--- src/rtl/match_monitor_pkg.sv ---
// Shared state encodings and parameter defaults for the match monitor.
package match_monitor_pkg;
    localparam int CNT_W_DEF   = 8;
    localparam int STAMP_W_DEF = 16;
    localparam int WIN_DEF     = 16;
    localparam int THRESH_DEF  = 3;

    localparam logic [1:0] ST_IDLE    = 2'd0;
    localparam logic [1:0] ST_MONITOR = 2'd1;
    localparam logic [1:0] ST_ALARM   = 2'd2;
    localparam logic [1:0] ST_REARM   = 2'd3;
endpackage

--- src/rtl/hit_window.sv ---
// Sliding window of the last WIN sampled bits with an incrementally maintained hit count.
module hit_window #(
    parameter int WIN = 16,
    localparam int HW = $clog2(WIN + 1)
) (
    input  logic          clock,
    input  logic          reset,
    input  logic          clr,
    input  logic          shift_en,
    input  logic          bit_in,
    output logic [HW-1:0] hits,
    output logic [HW-1:0] hits_next
);
    logic [WIN-1:0] win;

    // Running count: add the incoming bit, drop the one falling off the end.
    always_comb begin
        hits_next = hits;
        if (shift_en)
            hits_next = hits + HW'(bit_in) - HW'(win[WIN-1]);
    end

    always_ff @(posedge clock or posedge reset) begin
        if (reset) begin
            win  <= '0;
            hits <= '0;
        end else if (clr) begin
            win  <= '0;
            hits <= '0;
        end else if (shift_en) begin
            win  <= {win[WIN-2:0], bit_in};
            hits <= hits_next;
        end
    end
endmodule

--- src/rtl/match_monitor.sv ---
// Registers the detector pulse, keeps match statistics and a density alarm FSM.
module match_monitor
    import match_monitor_pkg::*;
#(
    parameter int CNT_W   = CNT_W_DEF,
    parameter int STAMP_W = STAMP_W_DEF,
    parameter int WIN     = WIN_DEF,
    parameter int THRESH  = THRESH_DEF,
    localparam int HW     = $clog2(WIN + 1)
) (
    input  logic               clock,
    input  logic               reset,
    input  logic               z_in,
    input  logic               enable,
    input  logic               clear,
    input  logic               ack,
    output logic [CNT_W-1:0]   match_count,
    output logic [STAMP_W-1:0] last_stamp,
    output logic [HW-1:0]      window_hits,
    output logic               alarm,
    output logic               overflow,
    output logic [1:0]         state
);
    logic               z_q;
    logic [STAMP_W-1:0] stamp;
    logic [HW-1:0]      hits_next;
    logic [1:0]         state_next;

    hit_window #(.WIN(WIN)) u_win (
        .clock     (clock),
        .reset     (reset),
        .clr       (clear),
        .shift_en  (enable),
        .bit_in    (z_q),
        .hits      (window_hits),
        .hits_next (hits_next)
    );

    // Transitions look at hits_next so the alarm lands on the same edge the window fills.
    always_comb begin
        state_next = state;
        if (!enable) begin
            state_next = ST_IDLE;
        end else begin
            case (state)
                ST_IDLE:    state_next = ST_MONITOR;
                ST_MONITOR: if (hits_next >= HW'(THRESH)) state_next = ST_ALARM;
                ST_ALARM:   if (ack) state_next = ST_REARM;
                ST_REARM:   if (hits_next < HW'(THRESH)) state_next = ST_MONITOR;
                default:    state_next = ST_IDLE;
            endcase
        end
    end

    always_ff @(posedge clock or posedge reset) begin
        if (reset) begin
            z_q         <= 1'b0;
            stamp       <= '0;
            match_count <= '0;
            last_stamp  <= '0;
            overflow    <= 1'b0;
            state       <= ST_IDLE;
            alarm       <= 1'b0;
        end else if (clear) begin
            z_q         <= 1'b0;
            stamp       <= '0;
            match_count <= '0;
            last_stamp  <= '0;
            overflow    <= 1'b0;
            state       <= enable ? ST_MONITOR : ST_IDLE;
            alarm       <= 1'b0;
        end else begin
            z_q   <= z_in;
            state <= state_next;
            alarm <= (state_next == ST_ALARM);
            if (enable) begin
                stamp <= stamp + STAMP_W'(1);
                if (z_q) begin
                    last_stamp <= stamp;
                    if (&match_count) overflow <= 1'b1;
                    else              match_count <= match_count + CNT_W'(1);
                end
            end
        end
    end
endmodule

--- config.mk ---
export PLATFORM = asap7
export DESIGN_NAME = match_monitor
export DESIGN_NICKNAME = d
export VERILOG_FILES = /design/src/rtl/match_monitor_pkg.sv /design/src/rtl/hit_window.sv /design/src/rtl/match_monitor.sv
export SDC_FILE = /design/constraint.sdc
export NUM_CORES = 1
export LEC_CHECK = 0
export BUFFER_PORTS_ARGS = -buffer_cell BUFx2_ASAP7_75t_R
export CORE_ASPECT_RATIO = 0.9
export CORE_UTILIZATION = 35
export CORNER = BC
export CTS_CLUSTER_DIAMETER = 15
export CTS_CLUSTER_SIZE = 28
export DETAILED_ROUTE_END_ITERATION = 10
export PLACE_DENSITY_LB_ADDON = 0.3
export SLEW_MARGIN = 20
export SYNTH_ARGS = -nofsm -noshare
export SYNTH_HDL_FRONTEND = slang
export SYNTH_HIERARCHICAL = 1
export SYNTH_MINIMUM_KEEP_SIZE = 0
export SYNTH_SLANG_ARGS = --single-unit
--- constraint.sdc ---
# times in ps, capacitances in fF
create_clock -name clock -period 720 [get_ports clock]
set_input_delay 144 -clock clock [delete_from_list [all_inputs] [get_ports clock]]
set_output_delay 144 -clock clock [all_outputs]
set_load 5 [all_outputs]
; Yosys cells after proc, flatten, opt, wreduce, memory -nomap -nowiden
; Index checks and enable logic that the tools add are counted.
[totals]
input_bits = 6
out_inout_bits = 33
elab_cells = 55
ff_bits = 66
[classes]
n_reduce_logical = 8
n_eq_ne = 5
n_lt_le_gt_ge = 2
addsub = 4
mux = 27
[op_table]
columns = op, n
row1 = two-way mux 16 bit, 7
row2 = two-way mux 8 bit, 4
row3 = "adder 16 x 1 -> 16 bit, second input constant", 1
row4 = two-way mux 5 bit, 3
row5 = two-way mux 2 bit, 5
row6 = "adder 8 x 1 -> 8 bit, second input constant", 1
row7 = one-hot mux 2 bit (4 select lines), 1
row8 = AND reduction 8 bit, 1
row9 = two-way mux 1 bit, 7
row10 = "equality test 2 bit, second input constant", 3
row11 = AND reduction 3 bit, 2
row12 = nonzero test 2 bit, 3
row13 = adder 5 x 1 -> 5 bit, 1
row14 = ">= comparator 5 x 2 -> 1 bit, second input constant", 1
row15 = "less-than comparator 5 x 2 -> 1 bit, second input constant", 1
row16 = subtractor 5 x 1 -> 5 bit, 1
row17 = "equality test 2 x 1 -> 1 bit, second input constant", 1
row18 = logical NOT 2 bit, 1
row19 = "!= test 2 bit, second input constant", 1
row20 = AND reduction 2 bit, 1

; Depth between registers and ports, before layout
; Gate-level depths: netlist of the first run.
[depth]
depth_word = 9
depth_mapped = 12
depth_no_buf = 12

; Modules after synthesis
; The synthesis of the first run kept the hierarchy.
[by_module_without_submodules]
columns = module, instances, cells_per_inst, area_per_inst_um2
row1 = match_monitor, 1, 206, 32.134
row2 = hit_window, 1, 117, 16.636

; Worst setup path before layout of the first run
; Ideal clock, no wire load.
[synth_path]
path_kind = input to register
startpoint = input port enable
endpoint = register alarm
arrival_time_ps = 273.3
path_buffers = 1
stages = 7
required_ps = 714.9
slack_ps = 441.6
path_cell_list = BUFx3 OA21x2 XNOR2x2 OR3x1 AOI21x1 AOI211x1 AND2x2
[synth_between]
elab_chain_len = 7
word_cells_on_any_way = 9
[synth_lines]
columns = item, line_no
row1 = from (decl), match_monitor.sv:14  ; input logic enable,
row2 = two-way mux 5 bit (*), hit_window.sv:19  ; if (shift_en)
row3 = net hits_next[4], match_monitor.sv:26  ; logic [HW-1:0] hits_next;
row4 = less-than comparator 5 x 2 -> 1 bit or >= comparator 5 x 2 -> 1 bit (tied branches), "match_monitor.sv:49, match_monitor.sv:47"
row5 = "two-way mux 2 bit, on equally long branches", "match_monitor.sv:49, match_monitor.sv:47"
row6 = one-hot mux 2 bit (4 select lines) (*), match_monitor.sv:45  ; case (state)
row7 = two-way mux 2 bit (*), match_monitor.sv:42  ; if (!enable) begin
row8 = equality test 2 bit (*), match_monitor.sv:75  ; alarm <= (state_next == ST_ALARM);
row9 = two-way mux 1 bit (*), match_monitor.sv:64  ; end else if (clear) begin
row10 = to (signal assigned), match_monitor.sv:75
row11 = to (decl), match_monitor.sv:20  ; output logic alarm,
; The timed path passes the listed nets; every way through them passes the cells marked *.
; A chain may end at the register's enable or synchronous reset.

; Worst setup path after layout of the first run
; Same ends and word-level chain as after synthesis.

==> flow_metrics.py, run 1 <==
metrics = {
    "clock_tree": {
        "cts.reportedPaths.clkPinSlew_ps": 15,
        "clock_tree_from_tritoncts": "built",
        "postCtsHoldBufs": 0,
        "tritoncts_buffers": 9,
        "clock-sinks": 66,
        "cts.repair.resized": 0,
        "clk-insertion-delay-late_ps": 45,
        "clock-root-buffer": "BUFx4_ASAP7_75t_R",
        "cts-htree-levels": 3,
        "cts_buffer_depth": 2,
        "postCtsSetupBuffers": 0,
    },
    "timing": {
        "tightestPinTransition_ps": 166.3,
        "finalCriticalPeriod_ps": 328.2,
        "worst_clock_skew_ps": 2.629,
        "timing.fmax_mhz": 3047,
        "grt_setup_unrepaired": "false",
        "report.final.slew_viol_count": 0,
        "fin_setup_tns_ps": 0,
        "slew-limit-headroom_pct": 48.03,
        "final.setup.worst_slack_ps": 391.8,
        "period_share_pct": 45.59,
        "hold_violations": 0,
        "setup_violations": 0,
    },
    "synthesis": {
        "syn-mean-instance-area_sq_um": 0.1510,
        "yosysWarnings": 33,
        "synth_cell_types": 35,
        "synth_sequential_area_ratio_pct": 51.30,
        "yosys_register_bits": 66,
        "post_synth_inst_count": 323,
        "ys_async_sr_fraction_pct": 100.0,
        "synth-main-ff-cell": "DFFASRHQNx1_ASAP7_75t_R",
        "syn_area_sq_um": 48.77,
    },
    "worst_setup_path": {
        "setup.worst_path.class": "in2reg",
        "startpoint_type": "primary input",
        "arrival_ps": 369,
        "worst-r2r-cell-count": 11,
        "path_max_fanout": 50,
        "regToRegSetupSlack_ps": 440,
        "destination_of_the_worst_register_to_register_timing_path": "alarm$_DFF_PP0_",
        "regToRegStartpoint": "u_win/win[15]$_DFFE_PP0P_",
        "cp-end-kind": "flip-flop",
        "worstPathRequired_ps": 761,
    },
    "die": {
        "die_height_microns": 13.20,
        "core_region_area_sq_um": 136.9,
        "design.die.area_sq_um": 190.6,
        "start_util_pct": 35.63,
        "placement_row_count": 41,
        "io_pins": 39,
        "die_width_microns": 14.44,
    },
    "placed_design": {
        "port-buffer-count": 38,
        "post-dp-hpwl_microns": 554.3,
        "placement.setup.worst_slack_ps": 344.0,
        "gp_routability_congestion": 0.5085,
        "cell_area_after_placement_sq_um": 55.37,
    },
    "power": {
        "worst_ir_drop_vdd_v": 0.001353,
        "power.total_mw": 0.2543,
        "cellLeakagePower_nw": 24.93,
        "total_power_per_unit_cell_area_nw_per_um2": 4429,
    },
    "hold_path": {
        "holdCritStartpoint": "last_stamp[8]$_DFFE_PP0P_",
        "hold-path-endpoint": "last_stamp[8]$_DFFE_PP0P_",
        "hold_path_class": "reg2reg",
        "holdPathStages": 1,
    },
    "drt": {
        "via_count": 3114,
        "detail_route.wl_per_cell_microns": 1.597,
        "viasPerCell": 6.154,
        "route.antenna.remaining_nets": 0,
        "drtPass1Iterations": 4,
        "routed_wl_microns": 808,
        "drt-initial-drc-count": 101,
        "drc": 0,
    },
    "layout": {
        "drive_above_1_share_pct": 27.12,
        "num-nets-final": 427,
        "fillerInstances": 720,
        "final_cell_mix": "66 x DFFASRHQNx1_ASAP7_75t_R, 66 x TIEHIx1_ASAP7_75t_R, 60 x INVx1_ASAP7_75t_R, 39 x BUFx2_ASAP7_75t_R",
        "area.growth.synth_to_final_pct": 17.73,
        "n_antenna_cell": 0,
        "design_area_sq_um": 57.42,
    },
    "global_routing": {
        "grt.total_usage_pct": 5.383,
        "via_count_of_the_first_global_routing_pass": 2854,
        "grt_remaining_overflow": 0,
        "largest_net_degree_at_the_start_of_global_routing": 51,
        "grt_first_pass_wirelength_microns": 1327,
    },
    "flow_run": {
        "drv_cap": 0,
    },
    "run_status": {
        "outcome": "completed",
    },
}
-- worst max path at each step --
| stage | startpoint | end | slack (ps) | depth (start not counted) |
|---|---|---|---|---|
| 6_report | enable | alarm$_DFF_PP0_ | 392 | 8 |
| 5_1_grt | enable | alarm$_DFF_PP0_ | 385 | 8 |
| 4_1_cts | enable | alarm$_DFF_PP0_ | 391 | 8 |
| 3_5_place_dp | enable | alarm$_DFF_PP0_ | 344 | 8 |
| 3_3_place_gp | enable | alarm$_DFF_PP0_ | 346 | 8 |
| 2_1_floorplan | enable | alarm$_DFF_PP0_ | 442 | 7 |
-- worst max-delay path, stage by stage --
cell and delay (ps):
BUFx2_ASAP7_75t_R 56, AND5x2_ASAP7_75t_R 51, OR3x1_ASAP7_75t_R 23, AND2x2_ASAP7_75t_R 16, OR3x1_ASAP7_75t_R 20, AOI21x1_ASAP7_75t_R 14
AOI211x1_ASAP7_75t_R 19, AND2x2_ASAP7_75t_R 19
-- through the flow --
| step | hold WS, ps | util [%] | std cells |
|---|---|---|---|
| 6_report | 38.86 | 41.94 | 506 |
| 5_1_grt | 40.16 | 41.94 | 506 |
| 4_1_cts | 39.30 | 41.94 | 506 |
| 3_5_place_dp | 38.98 | 40.45 | 491 |
| 3_3_place_gp | 38.74 | 40.45 | 491 |
| 2_1_floorplan | 37.37 | - | 387 |
-- flip-flops by register name (all words and copies together), names as in the netlist --
signal,count
state,2
alarm,1
overflow,1
stamp,16
last_stamp,16
u_win/win,16
u_win/hits,5
z_q,1
match_count,8
-- cells by family (layout without fill, tap and decap cells) --
kind of cell	Yosys count	after routing	synth area share, %
AOI/OAI and AO/OA	68	68	17.34
xor gates and xnor gates	11	11	3.617
adders and majority gates	1	1	0.4185
buffers and inverters	80	117	8.759
DFF	66	66	51.30
other	2	66	0.1794
and+or+nand+nor	95	95	18.39
-- cell usage after synthesis (4+ instances only) --
master | instances | share of area [%]
AND3x1_ASAP7_75t_R | 13 | 2.3
OAI22x1_ASAP7_75t_R | 16 | 4.8
OR4x1_ASAP7_75t_R | 8 | 1.7
AOI21x1_ASAP7_75t_R | 4 | 0.96
NOR2x1_ASAP7_75t_R | 9 | 1.6
OA211x2_ASAP7_75t_R | 21 | 5.0
XNOR2x2_ASAP7_75t_R | 8 | 2.6
AO21x1_ASAP7_75t_R | 7 | 1.3
BUFx2_ASAP7_75t_R | 9 | 1.3
OR3x1_ASAP7_75t_R | 14 | 2.5
DFFASRHQNx1_ASAP7_75t_R | 66 | 51
AND2x2_ASAP7_75t_R | 16 | 2.9
BUFx3_ASAP7_75t_R | 6 | 1.1
OAI21x1_ASAP7_75t_R | 12 | 2.9
NAND2x1_ASAP7_75t_R | 21 | 3.8
OR5x1_ASAP7_75t_R | 4 | 0.96
INVx1_ASAP7_75t_R | 60 | 5.4
-- metal layers --
layer  global-route usage [%]  wire length, microns  share of wire [%]
M6                          0                     0                  0
M4                      2.340                    64                7.9
M3                      10.22                   389                 48
M7                          0                     0                  0
M2                      12.30                   334                 41
M5                      1.757                    20                2.5
-- final cells by class --
| type | count | area, sq um | share of cell area [%] |
|---|---|---|---|
| sequential | 66 | 25.02 | 43.58 |
| clock buffer | 15 | 2.041 | 3.555 |
| tie | 66 | 2.887 | 5.028 |
| timing repair buffer | 39 | 2.858 | 4.977 |
| tap | 82 | 2.391 | 4.165 |
| multi-input combinational | 175 | 19.39 | 33.77 |
| inverter | 63 | 2.829 | 4.926 |
-- power breakdown --
part / internal (mW) / total, mW / switching, mW
combinational: 0.0174 / 0.0433 / 0.0259
clock: 0.0718 / 0.118 / 0.0467
sequential: 0.0874 / 0.0926 / 0.00520
total: 0.176 / 0.254 / 0.0778
No activity file was read; power rests on OpenSTA's default activity.
==> run 2, diff against run 1 <==
==> constraint.sdc (replaced) <==
# times in ps, capacitances in fF
create_clock -name clock -period 276 [get_ports clock]
set_input_delay 55.2 -clock clock [delete_from_list [all_inputs] [get_ports clock]]
set_output_delay 55.2 -clock clock [all_outputs]
set_load 5 [all_outputs]
==> flow_metrics.py, run 2 (same netlist as run 1, synthesis figures left out) <==
metrics = {
    "run_status": {
        "outcome": "completed",
    },
    "clock_tree": {
        "clk-insertion-delay-late_ps": 47,
        "cts.reportedPaths.clkPinSlew_ps": 16,
        "clock-sinks": 66,
        "cts-htree-levels": 3,
        "tritoncts_buffers": 9,
        "clock-root-buffer": "BUFx4_ASAP7_75t_R",
        "clock_tree_from_tritoncts": "built",
        "postCtsHoldBufs": 0,
        "cts_buffer_depth": 2,
    },
    "timing": {
        "period_share_pct": 97.26,
        "finalCriticalPeriod_ps": 268.4,
        "report.final.slew_viol_count": 0,
        "slew-limit-headroom_pct": 52.17,
        "hold_violations": 0,
        "setup_violations": 0,
        "timing.fmax_mhz": 3725,
        "tightestPinTransition_ps": 153.0,
        "worst_clock_skew_ps": 2.623,
        "final.setup.worst_slack_ps": 7.557,
    },
    "drt": {
        "route.antenna.remaining_nets": 0,
        "viasPerCell": 6.309,
        "drt-initial-drc-count": 57,
        "route.layer.m2.wl_microns": 367,
        "via_count": 3262,
        "detail_route.wl_per_cell_microns": 1.737,
        "routed_wl_microns": 898,
        "drtPass1Iterations": 4,
        "m3_wirelength_microns": 434,
        "drc": 0,
        "m4_wirelength_microns": 68,
    },
    "worst_setup_path": {
        "setup.worst_path.class": "reg2reg",
        "regToRegSetupSlack_ps": 8,
        "startpoint_type": "flip-flop",
        "destination_of_the_worst_register_to_register_timing_path": "alarm$_DFF_PP0_",
        "path_max_fanout": 4,
        "startpoint": "u_win/hits[0]$_DFFE_PP0P_",
        "cp-end-kind": "flip-flop",
        "worst-r2r-cell-count": 12,
        "regToRegStartpoint": "u_win/hits[0]$_DFFE_PP0P_",
        "arrival_ps": 311,
        "endpoint": "alarm$_DFF_PP0_",
        "worstPathRequired_ps": 319,
    },
    "layout": {
        "num-nets-final": 438,
        "drive_above_1_share_pct": 29.20,
        "fillerInstances": 694,
        "area.growth.synth_to_final_pct": 19.43,
        "biggestRegsByFlops": "last_stamp (16), stamp (16), u_win/win (16)",
        "multi_input_comb_area_sq_um": 19.46,
        "regArea_sq_um": 25.02,
        "final_cell_mix": "66 x DFFASRHQNx1_ASAP7_75t_R, 66 x TIEHIx1_ASAP7_75t_R, 60 x INVx1_ASAP7_75t_R, 40 x BUFx2_ASAP7_75t_R",
        "design_area_sq_um": 58.25,
        "n_antenna_cell": 0,
        "layout.cells.non_filler": 517,
    },
    "hold_path": {
        "hold_path_class": "in2reg",
    },
    "die": {
        "placement_row_count": 41,
        "die_height_microns": 13.20,
        "design.die.area_sq_um": 190.6,
        "io_pins": 39,
        "core_region_area_sq_um": 136.9,
        "die_width_microns": 14.44,
        "start_util_pct": 35.63,
    },
    "placed_design": {
        "placement.setup.worst_slack_ps": 8.602,
        "dpl.cell_count": 500,
        "post-dp-hpwl_microns": 619.1,
        "port-buffer-count": 38,
        "gp_routability_congestion": 0.5135,
        "cell_area_after_placement_sq_um": 56.22,
    },
    "global_routing": {
        "grt_first_pass_wirelength_microns": 1424,
        "via_count_of_the_first_global_routing_pass": 2932,
        "grt-busiest-layer": "M2",
        "largest_net_degree_at_the_start_of_global_routing": 46,
        "grt.total_usage_pct": 5.880,
        "m2_usage_pct": 13.17,
        "grt_remaining_overflow": 0,
        "m4_track_utilization_from_global_routing_pct": 2.360,
        "grt.m3_usage_pct": 11.33,
    },
    "power": {
        "worst_ir_drop_vdd_v": 0.003341,
        "cellLeakagePower_nw": 25.79,
        "total_power_per_unit_cell_area_nw_per_um2": 11000,
        "power.total_mw": 0.6406,
    },
    "flow_run": {
        "drv_cap": 0,
    },
}
==> run 2: cell types whose count changed in the layout (fill, tap and decap cells not counted), sizes merged <==
cell,previous run,this run
INV,63,64
BUF,54,64
==> run 2: how the worst min path moves through the flow <==
stage	from	cells after the start	endpoint	slack [ps]
floorplan	last_stamp[1]$_DFFE_PP0P_	1	last_stamp[1]$_DFFE_PP0P_	37
global placement	last_stamp[5]$_DFFE_PP0P_	1	last_stamp[5]$_DFFE_PP0P_	39
detailed placement	last_stamp[15]$_DFFE_PP0P_	1	last_stamp[15]$_DFFE_PP0P_	39
CTS	z_in	2	z_q$_DFF_PP0_	17
global route	z_in	2	z_q$_DFF_PP0_	17
finish	z_in	2	z_q$_DFF_PP0_	20
==> run 2: critical path, cell delays in order (launching register included) <==
cell	delay, ps
DFFASRHQNx1_ASAP7_75t_R	55
INVx2_ASAP7_75t_R	10
AND2x2_ASAP7_75t_R	18
OAI21x1_ASAP7_75t_R	12
FAx1_ASAP7_75t_R	21
INVx1_ASAP7_75t_R	11
AND3x1_ASAP7_75t_R	23
OA21x2_ASAP7_75t_R	19
XNOR2x2_ASAP7_75t_R	24
OR3x1_ASAP7_75t_R	22
AOI21x1_ASAP7_75t_R	14
AOI211x1_ASAP7_75t_R	16
AND2x2_ASAP7_75t_R	19
==> run 2: repair_timing <==
| item | CTS | global route |
|---|---|---|
| endpoints found under the setup margin | 0 | 1 |
| gates resized for setup | 0 | 2 |
| setup buffers | 0 | 2 |
==> run 2: power by group <==
group | leakage, nW | internal [mW] | total, mW | switching, mW
combinational | 17.6 | 0.0497 | 0.121 | 0.0710
sequential | 6.75 | 0.228 | 0.241 | 0.0129
clock | 1.43 | 0.153 | 0.279 | 0.126
total | 25.8 | 0.431 | 0.641 | 0.210
==> run 2: metal layers <==
layer  part of all wire, %  up-vias
M1                       -     1215
M2                      41     1871
M3                      48      143
M4                     7.6       31
M5                     3.0        2
M6                       0        0
M7                       0        -
==> run 2: per-stage QoR <==
stage                     TNS (ps)  hold WS [ps]  util, %
after detailed placement         0         38.62    41.07
after CTS                        0         17.48    42.37
after floorplan                  0         37.37        -
after global placement           0         38.62    41.07
final                            0         19.68    42.55
after global routing        -1.495         17.03    42.55
==> run 2: cell type report <==
type	instances	area share (%)
Tie cell	66	4.956
Multi-Input combinational cell	175	33.42
Inverter	63	4.856
Tap cell	82	4.105
Clock inverter	1	0.1252
Timing Repair Buffer	50	6.658
Sequential cell	66	42.95
Clock buffer	14	2.929
==> run 3, diff against run 2 <==
--- a/config.mk
+++ b/config.mk
@@ -13,6 +13,7 @@
 export CTS_CLUSTER_SIZE = 28
 export DETAILED_ROUTE_END_ITERATION = 10
 export PLACE_DENSITY_LB_ADDON = 0.3
+export RECOVER_POWER = 25
 export SLEW_MARGIN = 20
 export SYNTH_ARGS = -nofsm -noshare
 export SYNTH_HDL_FRONTEND = slang
==> flow_metrics.py, run 3 (same netlist as run 1, synthesis figures left out) <==
metrics = {
    "worst_setup_path": {
        "max_stage_delay_ps": 55,
        "cp_cell_sequence": "INVx2 > AND2x2 > OAI21x1 > FAx1 > INVx1 > AND3x1 > OA21x2 > XNOR2x2 > OR3x1 > AOI21x1 > AOI211x1 > AND2x2",
        "arrival_ps": 311,
        "cp-end-kind": "flip-flop",
        "crit_top_cell": "AND2x2_ASAP7_75t_R",
        "startpoint_type": "flip-flop",
        "setup.worst_path.class": "reg2reg",
        "worst-r2r-cell-count": 12,
        "destination_of_the_worst_register_to_register_timing_path": "alarm$_DFF_PP0_",
        "crit_buf_inv": 2,
        "critical_path_s_slowest_cell": "DFFASRHQNx1_ASAP7_75t_R",
        "path_max_fanout": 4,
        "regToRegStartpoint": "u_win/hits[0]$_DFFE_PP0P_",
        "worstPathRequired_ps": 319,
        "cpLargestDelayFamily": "simple AND/OR/NAND/NOR gates",
        "regToRegSetupSlack_ps": 8,
    },
    "die": {
        "die_height_microns": 13.20,
        "design.die.area_sq_um": 190.6,
        "placement_row_count": 41,
        "core_region_area_sq_um": 136.9,
        "start_util_pct": 35.63,
        "die_width_microns": 14.44,
        "io_pins": 39,
    },
    "run_status": {
        "outcome": "completed",
    },
    "layout": {
        "layout.cells.non_filler": 517,
        "area.growth.synth_to_final_pct": 19.40,
        "biggestRegsByFlops": "last_stamp (16), stamp (16), u_win/win (16)",
        "drive_above_1_share_pct": 29.20,
        "design_area_sq_um": 58.23,
        "num-nets-final": 438,
        "n_antenna_cell": 0,
        "final_cell_mix": "66 x DFFASRHQNx1_ASAP7_75t_R, 66 x TIEHIx1_ASAP7_75t_R, 60 x INVx1_ASAP7_75t_R, 41 x BUFx2_ASAP7_75t_R",
    },
    "clock_tree": {
        "cts-htree-levels": 3,
        "tritoncts_buffers": 9,
        "clock_tree_from_tritoncts": "built",
        "cts_buffer_depth": 2,
        "clk-insertion-delay-late_ps": 47,
        "clock-sinks": 66,
        "clock-root-buffer": "BUFx4_ASAP7_75t_R",
        "cts.reportedPaths.clkPinSlew_ps": 16,
    },
    "global_routing": {
        "via_count_of_the_first_global_routing_pass": 2932,
        "grt_remaining_overflow": 0,
        "grt_first_pass_wirelength_microns": 1424,
        "largest_net_degree_at_the_start_of_global_routing": 46,
        "grt.total_usage_pct": 5.880,
    },
    "power": {
        "total_switching_power_mw": 0.2098,
        "cellLeakagePower_nw": 25.77,
        "power.clock.fraction_pct": 43.6,
        "power.total_mw": 0.6405,
        "total_power_per_unit_cell_area_nw_per_um2": 11000,
        "p_int_mw": 0.4306,
        "worst_ir_drop_vdd_v": 0.003341,
        "switching_share_pct": 32.76,
        "seq_power_share_pct": 37.6,
        "combPwrFrac_pct": 18.8,
    },
    "timing": {
        "period_share_pct": 97.26,
        "timing.fmax_mhz": 3725,
        "worst_clock_skew_ps": 2.623,
        "report.final.slew_viol_count": 0,
        "setup_violations": 0,
        "fin_setup_tns_ps": 0,
        "slew-limit-headroom_pct": 40.83,
        "tightestPinTransition_ps": 189.3,
        "worst_hold_slack_ps": 19.68,
        "finalCriticalPeriod_ps": 268.4,
        "hold_violations": 0,
    },
    "placed_design": {
        "post-dp-hpwl_microns": 619.1,
        "gp_routability_congestion": 0.5135,
        "dpl.cell_count": 500,
        "port-buffer-count": 38,
        "cell_area_after_placement_sq_um": 56.22,
    },
    "drt": {
        "route.antenna.remaining_nets": 0,
        "drc": 0,
        "via_count": 3262,
        "detail_route.wl_per_cell_microns": 1.737,
        "drt-initial-drc-count": 57,
        "routed_wl_microns": 898,
        "viasPerCell": 6.309,
        "drtPass1Iterations": 4,
    },
    "hold_path": {
        "holdCritStartpoint": "z_in",
        "hold-path-endpoint": "z_q$_DFF_PP0_",
        "holdPathStages": 2,
        "hold_path_class": "in2reg",
    },
    "flow_run": {
        "drv_cap": 0,
    },
}
==> run 3: metal layers <==
| layer | part of all wire [%] | routed length (microns) | track usage, % |
|---|---|---|---|
| M5 | 3.0 | 27 | 2.185 |
| M2 | 41 | 367 | 13.17 |
| M6 | 0 | 0 | 0 |
| M4 | 7.6 | 68 | 2.360 |
| M7 | 0 | 0 | 0 |
| M3 | 48 | 434 | 11.33 |
==> run 3: layout make-up <==
class                      instances  area (sq um)
tap                               82         2.391
tie                               66         2.887
clock buffer                      14         1.706
fill                             692         78.66
multi-input combinational        175         19.46
timing repair buffer              50         3.864
sequential                        66         25.02
clock inverter                     1       0.07290
inverter                          63         2.829
==> run 3: how the worst max path moves through the flow <==
stage                      end                 startpoint  depth (start not counted)
3_5_place_dp   alarm$_DFF_PP0_  u_win/hits[0]$_DFFE_PP0P_                         11
5_1_grt        alarm$_DFF_PP0_  u_win/hits[0]$_DFFE_PP0P_                         12
3_3_place_gp   alarm$_DFF_PP0_  u_win/hits[0]$_DFFE_PP0P_                         11
4_1_cts        alarm$_DFF_PP0_  u_win/hits[0]$_DFFE_PP0P_                         11
6_report       alarm$_DFF_PP0_  u_win/hits[0]$_DFFE_PP0P_                         12
2_1_floorplan  alarm$_DFF_PP0_  u_win/hits[0]$_DFFE_PP0P_                         12
==> run 3: per-stage QoR <==
step | util [%] | setup WS (ps)
2_1_floorplan | - | 5.350
3_3_place_gp | 41.07 | 11.50
3_5_place_dp | 41.07 | 8.602
4_1_cts | 42.37 | 5.206
5_1_grt | 42.54 | -1.495
6_report | 42.54 | 7.557
==> run 3: repair_timing <==
item,CTS,global route
resized for setup,0,2
hold buffers,0,0
setup buffers,0,2
endpoints found under the setup margin,0,1
==> run 3: power by group through the flow <==
stage / Clock, mW / Sequential (mW) / Combinational [mW]
after floorplan: 0 / 0.246 / 0.102
after global placement: 0 / 0.246 / 0.118
after detailed placement: 0 / 0.247 / 0.118
after CTS: 0.284 / 0.241 / 0.118
after global routing: 0.295 / 0.242 / 0.127
final: 0.279 / 0.241 / 0.121
